==> config.mk <==
export PLATFORM = ihp-sg13g2
export DESIGN_NAME = alu_datapath_seq
export DESIGN_NICKNAME = d
export VERILOG_FILES = /design/src/rtl/alu_datapath_seq.sv
export SDC_FILE = /design/constraint.sdc
export NUM_CORES = 1
export LEC_CHECK = 0
export BUFFER_PORTS_ARGS = -buffer_cell sg13g2_buf_2
export CAP_MARGIN = 20
export CORE_MARGIN = 22
export CORE_UTILIZATION = 45
export CTS_BUF_LIST = sg13g2_buf_8
export DETAILED_ROUTE_END_ITERATION = 6
export PLACE_DENSITY_LB_ADDON = 0.1
export SLEW_MARGIN = 25
export SYNTH_ARGS = -nofsm -noshare
export SYNTH_HDL_FRONTEND = slang
export SYNTH_SLANG_ARGS = --single-unit
==> constraint.sdc <==
create_clock -name Clock -period 3.7 [get_ports Clock]
set_input_delay 0.37 -clock Clock [delete_from_list [all_inputs] [get_ports Clock]]
set_output_delay 0.37 -clock Clock [all_outputs]
set_load 0.01 [all_outputs]
==> src/rtl/alu_datapath_seq.sv <==
// A/B/ALUOut datapath stage with operand muxes, single-cycle ALU and iterative shift-add multiplier.
// Latency: single-cycle ops are combinational; a multiply is busy for WIDTH cycles, then Done pulses for one cycle.
// Backpressure: Start is ignored while busy; ALUOutWrite is ignored while busy and in the Done cycle.
module alu_datapath_seq #(
    parameter int WIDTH = 16
) (
    input  logic             Clock,
    input  logic             Reset,
    input  logic [WIDTH-1:0] PC,
    input  logic [WIDTH-1:0] A,
    input  logic [WIDTH-1:0] B,
    input  logic [WIDTH-1:0] C,
    input  logic [WIDTH-1:0] ExType,
    input  logic [WIDTH-1:0] Shifter,
    input  logic             AWrite,
    input  logic             BWrite,
    input  logic [2:0]       ALUAinput,
    input  logic [1:0]       ALUBinput,
    input  logic [3:0]       ALUOp,
    input  logic             Start,
    input  logic             ALUOutWrite,
    output logic [WIDTH-1:0] ALUOut,
    output logic [WIDTH-1:0] ALUOutReg,
    output logic [WIDTH-1:0] ProdHi,
    output logic             Zero,
    output logic             OverFlow,
    output logic             Busy,
    output logic             Done
);
    localparam int SH = $clog2(WIDTH);

    localparam logic [1:0] ST_IDLE = 2'd0;
    localparam logic [1:0] ST_RUN  = 2'd1;
    localparam logic [1:0] ST_DONE = 2'd2;

    logic [WIDTH-1:0]   a_reg_q, a_reg_d;
    logic [WIDTH-1:0]   b_reg_q, b_reg_d;
    logic [WIDTH-1:0]   alu_out_reg_q, alu_out_reg_d;
    logic [WIDTH-1:0]   prod_hi_q, prod_hi_d;
    logic [1:0]         state_q, state_d;
    logic [SH-1:0]      cnt_q, cnt_d;
    logic [WIDTH-1:0]   mcand_q, mcand_d;
    logic [2*WIDTH-1:0] prod_q, prod_d;

    logic [WIDTH-1:0]   src_a, src_b;
    logic [WIDTH-1:0]   alu_res;
    logic               alu_ovf;
    logic [WIDTH-1:0]   sum, diff;
    logic [SH-1:0]      shamt;
    logic [WIDTH-1:0]   step_add;
    logic [WIDTH:0]     step_sum;
    logic [2*WIDTH-1:0] prod_step;
    logic               mul_go;

    // Operand registers load whenever enabled; the multiplier keeps private copies.
    always_comb begin
        a_reg_d = AWrite ? A : a_reg_q;
        b_reg_d = BWrite ? B : b_reg_q;
    end

    // Operand source selection for both ALU inputs.
    always_comb begin
        src_a = a_reg_q;
        case (ALUAinput)
            3'd0:    src_a = a_reg_q;
            3'd1:    src_a = PC;
            3'd2:    src_a = C;
            3'd3:    src_a = Shifter;
            3'd4:    src_a = ExType;
            3'd5:    src_a = '0;
            3'd6:    src_a = '1;
            default: src_a = b_reg_q;
        endcase
        src_b = b_reg_q;
        case (ALUBinput)
            2'd0:    src_b = b_reg_q;
            2'd1:    src_b = ExType;
            2'd2:    src_b = WIDTH'(1);
            default: src_b = '0;
        endcase
    end

    // Single-cycle ALU; op 11 exposes the registered multiply result.
    always_comb begin
        sum     = src_a + src_b;
        diff    = src_a - src_b;
        shamt   = src_b[SH-1:0];
        alu_res = src_a;
        alu_ovf = 1'b0;
        case (ALUOp)
            4'd0: begin
                alu_res = sum;
                alu_ovf = (src_a[WIDTH-1] == src_b[WIDTH-1]) && (sum[WIDTH-1] != src_a[WIDTH-1]);
            end
            4'd1: begin
                alu_res = diff;
                alu_ovf = (src_a[WIDTH-1] != src_b[WIDTH-1]) && (diff[WIDTH-1] != src_a[WIDTH-1]);
            end
            4'd2:    alu_res = src_a & src_b;
            4'd3:    alu_res = src_a | src_b;
            4'd4:    alu_res = src_a ^ src_b;
            4'd5:    alu_res = ~(src_a | src_b);
            4'd6:    alu_res = {{(WIDTH-1){1'b0}}, ($signed(src_a) < $signed(src_b))};
            4'd7:    alu_res = {{(WIDTH-1){1'b0}}, (src_a < src_b)};
            4'd8:    alu_res = src_a << shamt;
            4'd9:    alu_res = src_a >> shamt;
            4'd10:   alu_res = $unsigned($signed(src_a) >>> shamt);
            4'd11:   alu_res = alu_out_reg_q;
            default: alu_res = src_a;
        endcase
    end

    // One shift-add step: conditionally add the multiplicand into the high half, then shift right.
    always_comb begin
        step_add  = prod_q[0] ? mcand_q : '0;
        step_sum  = {1'b0, prod_q[2*WIDTH-1:WIDTH]} + {1'b0, step_add};
        prod_step = {step_sum, prod_q[WIDTH-1:1]};
    end

    // Multiplier sequencing and ALUOutReg write arbitration (multiplier write wins).
    always_comb begin
        state_d       = state_q;
        cnt_d         = cnt_q;
        mcand_d       = mcand_q;
        prod_d        = prod_q;
        alu_out_reg_d = alu_out_reg_q;
        prod_hi_d     = prod_hi_q;
        mul_go        = Start && (ALUOp == 4'd11);
        case (state_q)
            ST_IDLE, ST_DONE: begin
                if (ALUOutWrite && (state_q == ST_IDLE)) begin
                    alu_out_reg_d = alu_res;
                end
                if (mul_go) begin
                    mcand_d = src_a;
                    prod_d  = {{WIDTH{1'b0}}, src_b};
                    cnt_d   = SH'(WIDTH - 1);
                    state_d = ST_RUN;
                end else begin
                    state_d = ST_IDLE;
                end
            end
            ST_RUN: begin
                prod_d = prod_step;
                if (cnt_q == '0) begin
                    alu_out_reg_d = prod_step[WIDTH-1:0];
                    prod_hi_d     = prod_step[2*WIDTH-1:WIDTH];
                    state_d       = ST_DONE;
                end else begin
                    cnt_d = cnt_q - SH'(1);
                end
            end
            default: state_d = ST_IDLE;
        endcase
    end

    // State registers; reset aborts any multiply in flight.
    always_ff @(posedge Clock or posedge Reset) begin
        if (Reset) begin
            a_reg_q       <= '0;
            b_reg_q       <= '0;
            alu_out_reg_q <= '0;
            prod_hi_q     <= '0;
            state_q       <= ST_IDLE;
            cnt_q         <= '0;
            mcand_q       <= '0;
            prod_q        <= '0;
        end else begin
            a_reg_q       <= a_reg_d;
            b_reg_q       <= b_reg_d;
            alu_out_reg_q <= alu_out_reg_d;
            prod_hi_q     <= prod_hi_d;
            state_q       <= state_d;
            cnt_q         <= cnt_d;
            mcand_q       <= mcand_d;
            prod_q        <= prod_d;
        end
    end

    assign ALUOut    = alu_res;
    assign ALUOutReg = alu_out_reg_q;
    assign ProdHi    = prod_hi_q;
    assign Zero      = (alu_res == '0);
    assign OverFlow  = alu_ovf;
    assign Busy      = (state_q == ST_RUN);
    assign Done      = (state_q == ST_DONE);

endmodule

; ---- Word-level counts from Yosys, hierarchy flattened
; Index checks and enable logic that the tools add are counted.
[classes]
add_sub_neg = 4
n_mul = 0
div = 0
order_cmp = 2
eq_ne = 29
shifts = 3
mux = 16
n_bitwise = 4
reduce_logical = 17
[op_table]
columns = cell, n
row1 = case mux 16 bit (12 select lines), 1
row2 = case mux 16 bit (7 select lines), 1
row3 = case mux 32 bit (2 select lines), 1
row4 = two-way mux 16 bit, 3
row5 = case mux 16 bit (3 select lines), 1
row6 = less-than comparator 16 bit, 2
row7 = two-way mux 32 bit, 1
row8 = case mux 16 bit (2 select lines), 1
row9 = adder 16 x 16 -> 17 bit, 1
row10 = adder 16 bit, 1
row11 = bitwise AND 16 bit, 1
row12 = "equality test 4 x 3 -> 1 bit, second input constant", 4
row13 = "equality test 4 bit, second input constant", 4
row14 = zero test 16 bit, 1
row15 = NOT 16 bit, 1
row16 = OR 16 bit, 1
row17 = << shifter 16 x 4 -> 16 bit, 1
row18 = right shift 16 x 4 -> 16 bit, 1
row19 = >>> shifter 16 x 4 -> 16 bit, 1
row20 = subtractor 16 bit, 1
row21 = XOR 16 bit, 1
row22 = "equality test 3 bit, second input constant", 3
row23 = "equality test 4 x 2 -> 1 bit, second input constant", 2
row24 = zero test 4 bit, 2
row25 = 23 further kinds, 38
[word_totals]
register_bits = 118
latchBits = 0
ram_bits = 0
romBits = 0
in_bits = 111
out_inout_bits = 52
elab_cells = 83
mem_count = 0

; ---- Logic depth before layout (Yosys ltp)
; Gate-level depths: netlist of run 1.
[depth]
depth_word = 7
depth_mapped = 23

; ---- Worst setup path before layout of run 1
; OpenSTA, ideal clock, no wires.
[synth_path]
kind = in2out
from = in ALUAinput[2]
to = out Zero
arrival_ns = 2.692
slack_ns = 0.638
path_stages = 19
n_path_buf = 6
path_cell_list = buf_8 > buf_16 > buf_8 > buf_4 > buf_2 > mux2_1 > a221oi_1 > buf_2 > mux4_1 > mux2_1 > nor2_1 > nor4_1 > nand4_1 > o21ai_1 > o21ai_1 > nor4_1 > nand4_1 > or4_1 > nor3_2
[synth_via]
elab_chain_len = 6
[synth_rtl]
columns = element, line_no
row1 = start: declaration, 17  ; input logic [2:0] ALUAinput,
row2 = equality test 3 bit (tied with other cells), 64  ; case (ALUAinput)
row3 = case mux 16 bit (7 select lines) (*), 64
row4 = "parallel branches: the longest is 2 deep, another holds subtractor 16 bit", --
row5 = case mux 16 bit (12 select lines) (*), 90  ; case (ALUOp)
row6 = net ALUOut[7], 22  ; output logic [WIDTH-1:0] ALUOut,
row7 = zero test 16 bit (*), 183  ; assign Zero = (alu_res == '0);
row8 = end: declaration, 25  ; output logic Zero,
; Mark *: on every way through the listed nets, which the timed path passes.

; ---- Worst setup path after layout of run 1
[layout_path]
from = in ALUAinput[0]
to = out Zero
[layout_via]
elab_chain_len = 6
[layout_rtl]
columns = element, line_no
row1 = equality test 3 bit (tied with other cells), 64
row2 = case mux 16 bit (7 select lines) (*), 64
row3 = "parallel branches: the longest is 2 deep, another holds subtractor 16 bit", --
row4 = case mux 16 bit (12 select lines) (*), 90
row5 = zero test 16 bit (*), 183
; Every way passes the cells marked *.

==> impl_metrics.json, run 1 <==
{
  "die_y_um": 263,
  "final_hold_viol_count": 0,
  "maxSlewViolCount": 0,
  "seq_area_um2": 5780,
  "yosysTopAreaCell": "dfrbpq_1",
  "power.switching_mw": 1.86,
  "hold_class": "input pin to register",
  "yosysMostFrequentCell": "o21ai_1",
  "yosys_warnings": 1,
  "tritoncts": "built",
  "slowest_delay_ns": 0.22,
  "crit_path_frequent_cell": "buf_2",
  "endpoint_kind": "output pin",
  "synth_fp_nets": 1807,
  "drv_cap": 0,
  "grt_pass1_vias": 13000,
  "fin_crit_ns": 3.55,
  "pwr-share-seq_pct": 42.6,
  "nNetsFinal": 2050,
  "fillers": 2922,
  "die_w_um": 263,
  "cts_max_level": 5,
  "drive_gt1_share_pct": 14.0,
  "die_area_um2": 69000,
  "multiInputGateArea_um2": 13400,
  "pwr_density_cell_nw_per_um2": 243,
  "tap_cells": 0,
  "ys_types": 36,
  "grtUsagemetal2_pct": 27.2,
  "metal4_usage_pct": 1.22,
  "critical_path_class": "input pin to output pin",
  "post-route-period-util_pct": 95.8,
  "crit_slowest_cell": "mux4_1",
  "ys_ff_latch": 118,
  "worst_slack_ns": 0.154,
  "cts_root_buffer": "buf_8",
  "start_kind": "input pin",
  "tns_ns": 0,
  "syn-cell-area_um2": 21500,
  "drc": 0,
  "cts-hold-fix-buffers": 0,
  "drv_fanout": 1,
  "num_antenna_cells": 0,
  "vias_per_cell": 6.82,
  "r2r_setup_slack_ns": 0.84,
  "place_ws_ns": 0.00716,
  "port_buffers": 162,
  "via_count": 13300,
  "ys_seq_area_share_pct": 26.9,
  "postLayoutCellArea_um2": 24100,
  "status": "complete, but fails checks",
  "use_metal3_pct": 19.7,
  "cp.arrival_ns": 3.18,
  "p_sw_share_pct": 31.7,
  "first_iter_violations": 950,
  "cts_made_buffers": 49,
  "gp_congestion": 0.580,
  "crit_chain": "buf_2, buf_2, buf_2, buf_2, mux2_1, a22oi_1, and2_1, mux4_1, mux2_1, nor2_1, nor4_2, nand4_1, o21ai_1, o21ai_1, nor4_2, nand4_1, or4_1, nor3_2, buf_2",
  "start_util_pct": 45.7,
  "layout.cells.non_filler": 1947,
  "leakagePower_nw": 1530,
  "grt_pass1_wl_mm": 93.1,
  "utilization_pct": 51.3,
  "fin_total_pwr_mw": 5.85,
  "yosys_most_used_dff": "dfrbpq_1",
  "wirelength_mm": 62.8,
  "netlist_top_cells_count": "o21ai_1 (234), nand2_1 (228), buf_1 (161), nor2_1 (126), dfrbpq_1 (118)",
  "p_int_mw": 4.00,
  "dpl.hpwl_mm": 51.2,
  "holdWs_ns": 0.227,
  "finalClockSkew_ns": 0.0146,
  "crit_required_ns": 3.33,
  "max_slew_margin_pct": 78.3,
  "worst_pin_slew_ns": 0.544,
  "ios": 163,
  "grt.total_usage_pct": 11.8,
  "antenna_found_initial": 0,
  "busiest_layer": "Metal2",
  "max_freq_ghz": 0.282,
  "synth_area_leaders": "dfrbpq_1 (27%), o21ai_1 (9.9%), nand2_1 (7.7%), mux2_1 (7.3%), buf_1 (5.4%)",
  "dr.pass1.iters": 5,
  "final_antenna_net_count": 0,
  "clk_path_buf_depth": 3,
  "clock_latency_ns": 0.31,
  "postSynthCellCount": 1696,
  "p_comb_share_pct": 31.7,
  "wire_per_inst_um": 32.3,
  "core-area_um2": 47100,
  "rows": 57,
  "clkPwrFrac_pct": 25.7,
  "clk_pin_slew_worst_paths_ns": 0.03,
  "synth_top_area_share_pct": 26.9,
  "place_area_um2": 22600,
  "globalRouteOverflowTotal": 0,
  "synthToLayoutAreaGrowth_pct": 12.3,
  "cts_sinks": 118,
  "worstPathMaxFanout": 8,
  "setup_viol": 0,
  "synth_area_per_cell_um2": 12.7,
  "grt_max_degree": 17,
  "dp.cells": 1865,
  "worst_ir_drop_vdd_uv": 5030,
  "violations": "max-fanout violations"
}
==> power by group through the flow <==
stage	Sequential (mW)	Clock, mW	Combinational (mW)
2_1_floorplan	2.39	0	1.33
3_3_place_gp	2.51	0	1.79
3_5_place_dp	2.51	0	1.81
4_1_cts	2.50	1.51	1.82
5_1_grt	2.54	1.59	2.05
6_report	2.50	1.50	1.86
==> sequential cells by signal, indices dropped and copies added (netlist names) <==
| register | count |
|---|---|
| prod_q | 32 |
| ALUOutReg | 16 |
| ProdHi | 16 |
| a_reg_q | 16 |
| b_reg_q | 16 |
| mcand_q | 16 |
| cnt_q | 4 |
| state_q | 2 |
==> cells in the final DEF, fill, tap and decap left out, drive strengths merged, types with 11 or more instances in the layout <==
| master | count |
|---|---|
| buf | 470 |
| o21ai | 234 |
| nand2 | 230 |
| nor2 | 129 |
| dfrbpq | 118 |
| a21oi | 117 |
| mux2 | 86 |
| nand3 | 70 |
| inv | 56 |
| a221oi | 54 |
| nor3 | 50 |
| a22oi | 40 |
| nand2b | 38 |
| and2 | 33 |
| xnor2 | 31 |
| a21o | 31 |
| nor2b | 30 |
| or2 | 28 |
| nand4 | 21 |
| nand3b | 15 |
| xor2 | 15 |
| mux4 | 13 |
| and3 | 11 |
==> cell type report <==
type | instances | area share [%]
Timing Repair Buffer | 421 | 14.5
Clock buffer | 49 | 4.79
Clock inverter | 10 | 0.225
Sequential cell | 118 | 23.9
Multi-Input combinational cell | 1303 | 55.5
Inverter | 46 | 1.04
==> kinds of logic after synthesis <==
| group | after synthesis | share of synthesized area (%) |
|---|---|---|
| multiplexers | 99 | 9.56 |
| XOR/XNOR | 46 | 3.11 |
| buffers and inverters | 275 | 11.1 |
| AND/OR/NAND/NOR | 682 | 27.0 |
| flip-flops | 118 | 26.9 |
| AO/OA/AOI/OAI | 476 | 22.3 |
==> layer usage <==
| metal | vias to the layer above | part of all wire, % | routed length, µm |
|---|---|---|---|
| Metal3 | 626 | 46 | 29200 |
| Metal1 | 6462 | - | - |
| Metal5 | - | 0.32 | 200 |
| Metal4 | 26 | 7.9 | 4950 |
| Metal2 | 6165 | 45 | 28500 |
==> path summary, 6_finish.rpt <==
path	from	to	depth (start not counted)
max	ALUAinput[0]	Zero	19
min	B[13]	b_reg_q[13]	3
max reg2reg	b_reg_q[3]	ALUOutReg[14]	21
min reg2reg	ProdHi[2]	ProdHi[2]	2
max in group asynchronous	Reset	cnt_q[1]	5
min in group asynchronous	Reset	mcand_q[4]	2
==> critical path: cells and delay by family <==
kind	cells	cell delay (ns)
buf+inv	5	0.63
simple gates	8	1.23
compound gates	3	0.40
mux	3	0.53
==> what timing repair did <==
item                                    4_1_cts  5_1_grt
gates cloned                                  0        0
endpoints found under the setup margin        1        6
gates resized for setup                       1       28
pin swaps                                     0       20
endpoints found under the hold margin         0        0
setup buffers                                 0       23
Note: power is estimated with default switching activity, not from simulation.
==> run 2: changes to the inputs <==
==> constraint.sdc (replaced) <==
create_clock -name Clock -period 3.7 [get_ports Clock]
set_input_delay 0.185 -clock Clock [delete_from_list [all_inputs] [get_ports Clock]]
set_output_delay 0.185 -clock Clock [all_outputs]
set_load 0.01 [all_outputs]
==> impl_metrics.json, run 2 (same netlist as run 1, synthesis figures left out) <==
{
  "fin_crit_ns": 3.47,
  "drv_fanout": 1,
  "port_buffers": 162,
  "min_delay_path_depth": 2,
  "vias_per_cell": 6.86,
  "globalRouteOverflowTotal": 0,
  "crit_required_ns": 3.51,
  "layout.cells.non_filler": 1911,
  "grt_pass1_wl_mm": 92.2,
  "max_slew_margin_pct": 70.7,
  "start_kind": "register",
  "die_w_um": 263,
  "antenna_found_initial": 0,
  "reg2regPathDepth": 20,
  "violations": "max-fanout violations",
  "grt_pass1_vias": 12800,
  "wire_per_inst_um": 32.6,
  "tap_cells": 0,
  "leakagePower_nw": 1560,
  "gp_congestion": 0.612,
  "holdWs_ns": 0.0591,
  "crit_chain": "nor3_1, a21o_1, buf_2, buf_2, buf_2, nand2_1, nand3_1, nand3_1, a21oi_1, a221oi_1, a221oi_1, and2_1, nand4_1, nor4_2, nand4_1, or4_1, nor3_2, buf_2",
  "r2r_setup_slack_ns": 0.64,
  "start_util_pct": 45.7,
  "ios": 163,
  "wirelength_mm": 62.3,
  "grt.total_usage_pct": 11.7,
  "largest_reg_flops": 32,
  "worst_pin_slew_ns": 0.735,
  "route.metal3.wl_mm": 29.3,
  "regToRegEndpoint": "ALUOutReg[14]",
  "rows": 57,
  "r2r_start": "b_reg_q[3]",
  "dpl.hpwl_mm": 50.7,
  "drc": 0,
  "cp_num_buf_inv": 4,
  "finalClockSkew_ns": 0.0231,
  "setup_viol": 0,
  "tritoncts": "built",
  "core-area_um2": 47100,
  "path_delay_family": "simple AND/OR/NAND/NOR gates",
  "worstPathMaxFanout": 8,
  "crit_slowest_cell": "a221oi_1",
  "worst_ir_drop_vdd_uv": 7470,
  "die_y_um": 263,
  "final_antenna_net_count": 0,
  "clock_latency_ns": 0.32,
  "drv_cap": 0,
  "min_to": "a_reg_q[14]",
  "slowest_delay_ns": 0.28,
  "wl_metal2_mm": 28.9,
  "pwr_density_cell_nw_per_um2": 243,
  "cts_sinks": 118,
  "post-route-period-util_pct": 93.7,
  "cts_max_level": 5,
  "hold_class": "input pin to register",
  "num_antenna_cells": 0,
  "maxSlewViolCount": 0,
  "crit_path_frequent_cell": "buf_2",
  "cts_made_buffers": 49,
  "final_hold_viol_count": 0,
  "final_cell_mix": "o21ai_1 (234), nand2_1 (228), buf_1 (191)",
  "status": "complete, but fails checks",
  "nNetsFinal": 2014,
  "die_area_um2": 69000,
  "dp.cells": 1822,
  "cp.arrival_ns": 3.28,
  "hp-start": "A[14]",
  "synthToLayoutAreaGrowth_pct": 11.0,
  "regMostFlops": "prod_q",
  "endpoint_kind": "output pin",
  "via_count": 13100,
  "dr.pass1.iters": 5,
  "first_iter_violations": 1096,
  "drive_gt1_share_pct": 12.5,
  "clk_path_buf_depth": 3,
  "clk_pin_slew_worst_paths_ns": 0.03,
  "critical_path_class": "register to output pin",
  "cts_root_buffer": "buf_8",
  "grt_max_degree": 17,
  "final_common_cell": "o21ai_1",
  "dr_wl_metal4_mm": 4.01,
  "max_freq_ghz": 0.288
}
## run 2: metrics by stage
step	setup WS [ns]	setup TNS, ns	power, mW	utilization, %	area [µm²]
after floorplan	1.01	0	3.72	-	21500
after global placement	0.190	0	4.27	47.3	22200
after detailed placement	0.110	0	4.29	47.3	22200
after CTS	0.0866	0	5.78	49.9	23500
after global routing	-0.0181	-0.0181	6.11	50.7	23900
final	0.232	0	5.80	50.7	23900
## run 2: worst max path at each step
stage                  from    to  slack (ns)  depth (start not counted)
3_3_place_gp   ALUAinput[1]  Zero        0.19                         21
3_5_place_dp   ALUAinput[1]  Zero        0.11                         21
5_1_grt          b_reg_q[3]  Zero       -0.02                         18
2_1_floorplan  ALUAinput[2]  Zero        1.01                         19
6_report         b_reg_q[0]  Zero        0.23                         18
4_1_cts          b_reg_q[0]  Zero        0.09                         17
## run 2: repair_timing
item,in CTS,in global routing
resized for setup,0,8
hold buffers,0,16
setup endpoints to repair,0,5
setup buffers,0,14
endpoints found under the hold margin,0,16
## run 2: report_power, final
group | switching (mW) | internal [mW]
combinational | 1.08 | 0.745
sequential | 0.244 | 2.25
clock | 0.505 | 0.975
total | 1.83 | 3.97
## run 2: per-layer routing
| metal | track usage, % | part of all wire (%) | vias up |
|---|---|---|---|
| Metal5 | 0.0150 | 0.13 | - |
| Metal4 | 0.769 | 6.4 | 17 |
| Metal3 | 19.6 | 47 | 558 |
| Metal2 | 27.1 | 46 | 6157 |
| Metal1 | - | - | 6377 |
## run 2: area by class of cell
| type | instances | area, µm² |
|---|---|---|
| inverter | 46 | 252 |
| multi-input combinational | 1303 | 13400 |
| sequential | 118 | 5780 |
| timing repair buffer | 385 | 3260 |
| clock inverter | 10 | 54.4 |
| clock buffer | 49 | 1160 |
| fill | 2910 | 23200 |
==> run 3: changes to the inputs <==
Settings changed: GPL_TIMING_DRIVEN from default to 0.
==> impl_metrics.json, run 3 (same netlist as run 1, synthesis figures left out) <==
{
  "final_cell_mix": "buf_1 (270), o21ai_1 (234), nand2_1 (227)",
  "dr.pass1.iters": 5,
  "cts_sinks": 118,
  "num_antenna_cells": 0,
  "vias_per_cell": 6.95,
  "hp-start": "A[5]",
  "cp.arrival_ns": 3.37,
  "power.switching_mw": 1.98,
  "grt.total_usage_pct": 13.4,
  "violations": "max-fanout violations",
  "final_antenna_net_count": 0,
  "status": "complete, but fails checks",
  "utilization_pct": 54.4,
  "tns_ns": 0,
  "r2r_start": "b_reg_q[0]",
  "finalClockSkew_ns": 0.0150,
  "port_buffers": 152,
  "globalRouteOverflowTotal": 0,
  "cts_root_buffer": "buf_8",
  "grt_pass1_wl_mm": 104,
  "synthToLayoutAreaGrowth_pct": 19.0,
  "p_sw_share_pct": 32.5,
  "first_iter_violations": 1288,
  "holdWs_ns": 0.0458,
  "worst_pin_slew_ns": 0.551,
  "ios": 163,
  "die_y_um": 263,
  "post-route-period-util_pct": 96.0,
  "wirelength_mm": 71.6,
  "regMostFlops": "prod_q",
  "dpl.hpwl_mm": 58.2,
  "via_count": 14400,
  "drv_fanout": 1,
  "cts_max_level": 5,
  "critical_path_class": "input pin to output pin",
  "p_comb_share_pct": 35.5,
  "worst_slack_ns": 0.147,
  "drv_cap": 0,
  "wire_per_inst_um": 34.7,
  "clkPwrFrac_pct": 24.9,
  "min_to": "a_reg_q[5]",
  "gp_congestion": 0.649,
  "die_area_um2": 69000,
  "leakagePower_nw": 1470,
  "tritoncts": "built",
  "clock_latency_ns": 0.31,
  "r2r_setup_slack_ns": 0.70,
  "grt_max_degree": 17,
  "min_delay_path_depth": 3,
  "critPathLaunch": "ALUAinput[2]",
  "worstPathMaxFanout": 8,
  "final_common_cell": "buf_1",
  "maxSlewViolCount": 0,
  "fin_crit_ns": 3.55,
  "reg2regPathDepth": 23,
  "worst_ir_drop_vdd_uv": 4200,
  "start_kind": "input pin",
  "p_int_mw": 4.10,
  "die_w_um": 263,
  "final_hold_viol_count": 0,
  "max_slew_margin_pct": 78.0,
  "drc": 0,
  "start_util_pct": 45.7,
  "nNetsFinal": 2170,
  "pwr_density_cell_nw_per_um2": 238,
  "hold_class": "input pin to register",
  "place_ws_ns": -0.831,
  "cts_made_buffers": 49,
  "clk_path_buf_depth": 3,
  "clk_pin_slew_worst_paths_ns": 0.03,
  "endpoint_kind": "output pin",
  "antenna_found_initial": 0,
  "max_freq_ghz": 0.281,
  "drive_gt1_share_pct": 16.4,
  "pwr-share-seq_pct": 39.5,
  "grt_pass1_vias": 13600,
  "setup_viol": 0,
  "crit_required_ns": 3.51,
  "rows": 57,
  "tap_cells": 0,
  "largest_reg_flops": 32,
  "core-area_um2": 47100,
  "regToRegEndpoint": "ALUOutReg[15]"
}
-- run 3: area by class of cell --
cell class,instances,area (µm²)
Buffer,226,2140
Clock buffer,49,1160
Fill cell,2865,21500
Multi-Input combinational cell,1303,13400
Sequential cell,118,5780
Timing Repair Buffer,315,2800
Inverter,46,258
Clock inverter,10,54.4
-- run 3: power groups by stage --
stage	Clock, mW	Sequential (mW)	Combinational (mW)
after floorplan	0	2.39	1.33
after global placement	0	2.43	1.95
after CTS	1.52	2.41	2.10
final	1.52	2.40	2.16
after detailed placement	0	2.42	2.07
after global routing	1.59	2.43	2.35
-- run 3: how the worst max path moves through the flow --
stage	end	slack [ns]	cells past startpoint
detailed placement	Zero	-0.83	24
floorplan	Zero	1.01	19
global route	Zero	-0.04	24
global placement	Zero	0.006	19
CTS	Zero	0.001	25
finish	Zero	0.15	24
-- run 3: repair_timing --
item                       4_1_cts  5_1_grt
setup endpoints to repair        7        4
hold buffers                     0        0
gates resized for setup         34       50
setup buffers                   12       18
pin swaps                        8       20
-- run 3: per-stage QoR --
stage	instances	cell area, µm²	power, mW
finish	2067	25600	6.08
global placement	1848	22900	4.38
detailed placement	1981	23800	4.49
floorplan	1696	21500	3.72
CTS	2052	25300	6.04
global route	2067	25600	6.38
-- run 3: routing by layer --
layer   vias up  global-route usage, %  routed length [µm]
Metal1     6709                      -                   -
Metal2     6678                   32.1               32100
Metal3      916                   20.9               31200
Metal4       60                   1.93                7800
Metal5        -                 0.0500                 453
-- run 3: worst max-delay path, cell delays in order --
cell,delay [ns]
buf_8,0.06
buf_16,0.06
buf_4,0.11
buf_8,0.09
buf_4,0.09
buf_4,0.12
buf_2,0.09
buf_4,0.12
mux2_1,0.17
a221oi_1,0.15
buf_2,0.12
buf_4,0.12
mux4_1,0.24
mux2_1,0.13
nor2_1,0.05
nor4_2,0.18
nand4_1,0.18
o21ai_1,0.16
o21ai_1,0.18
nor4_1,0.19
nand4_1,0.15
or4_1,0.24
nor3_2,0.07
buf_2,0.10
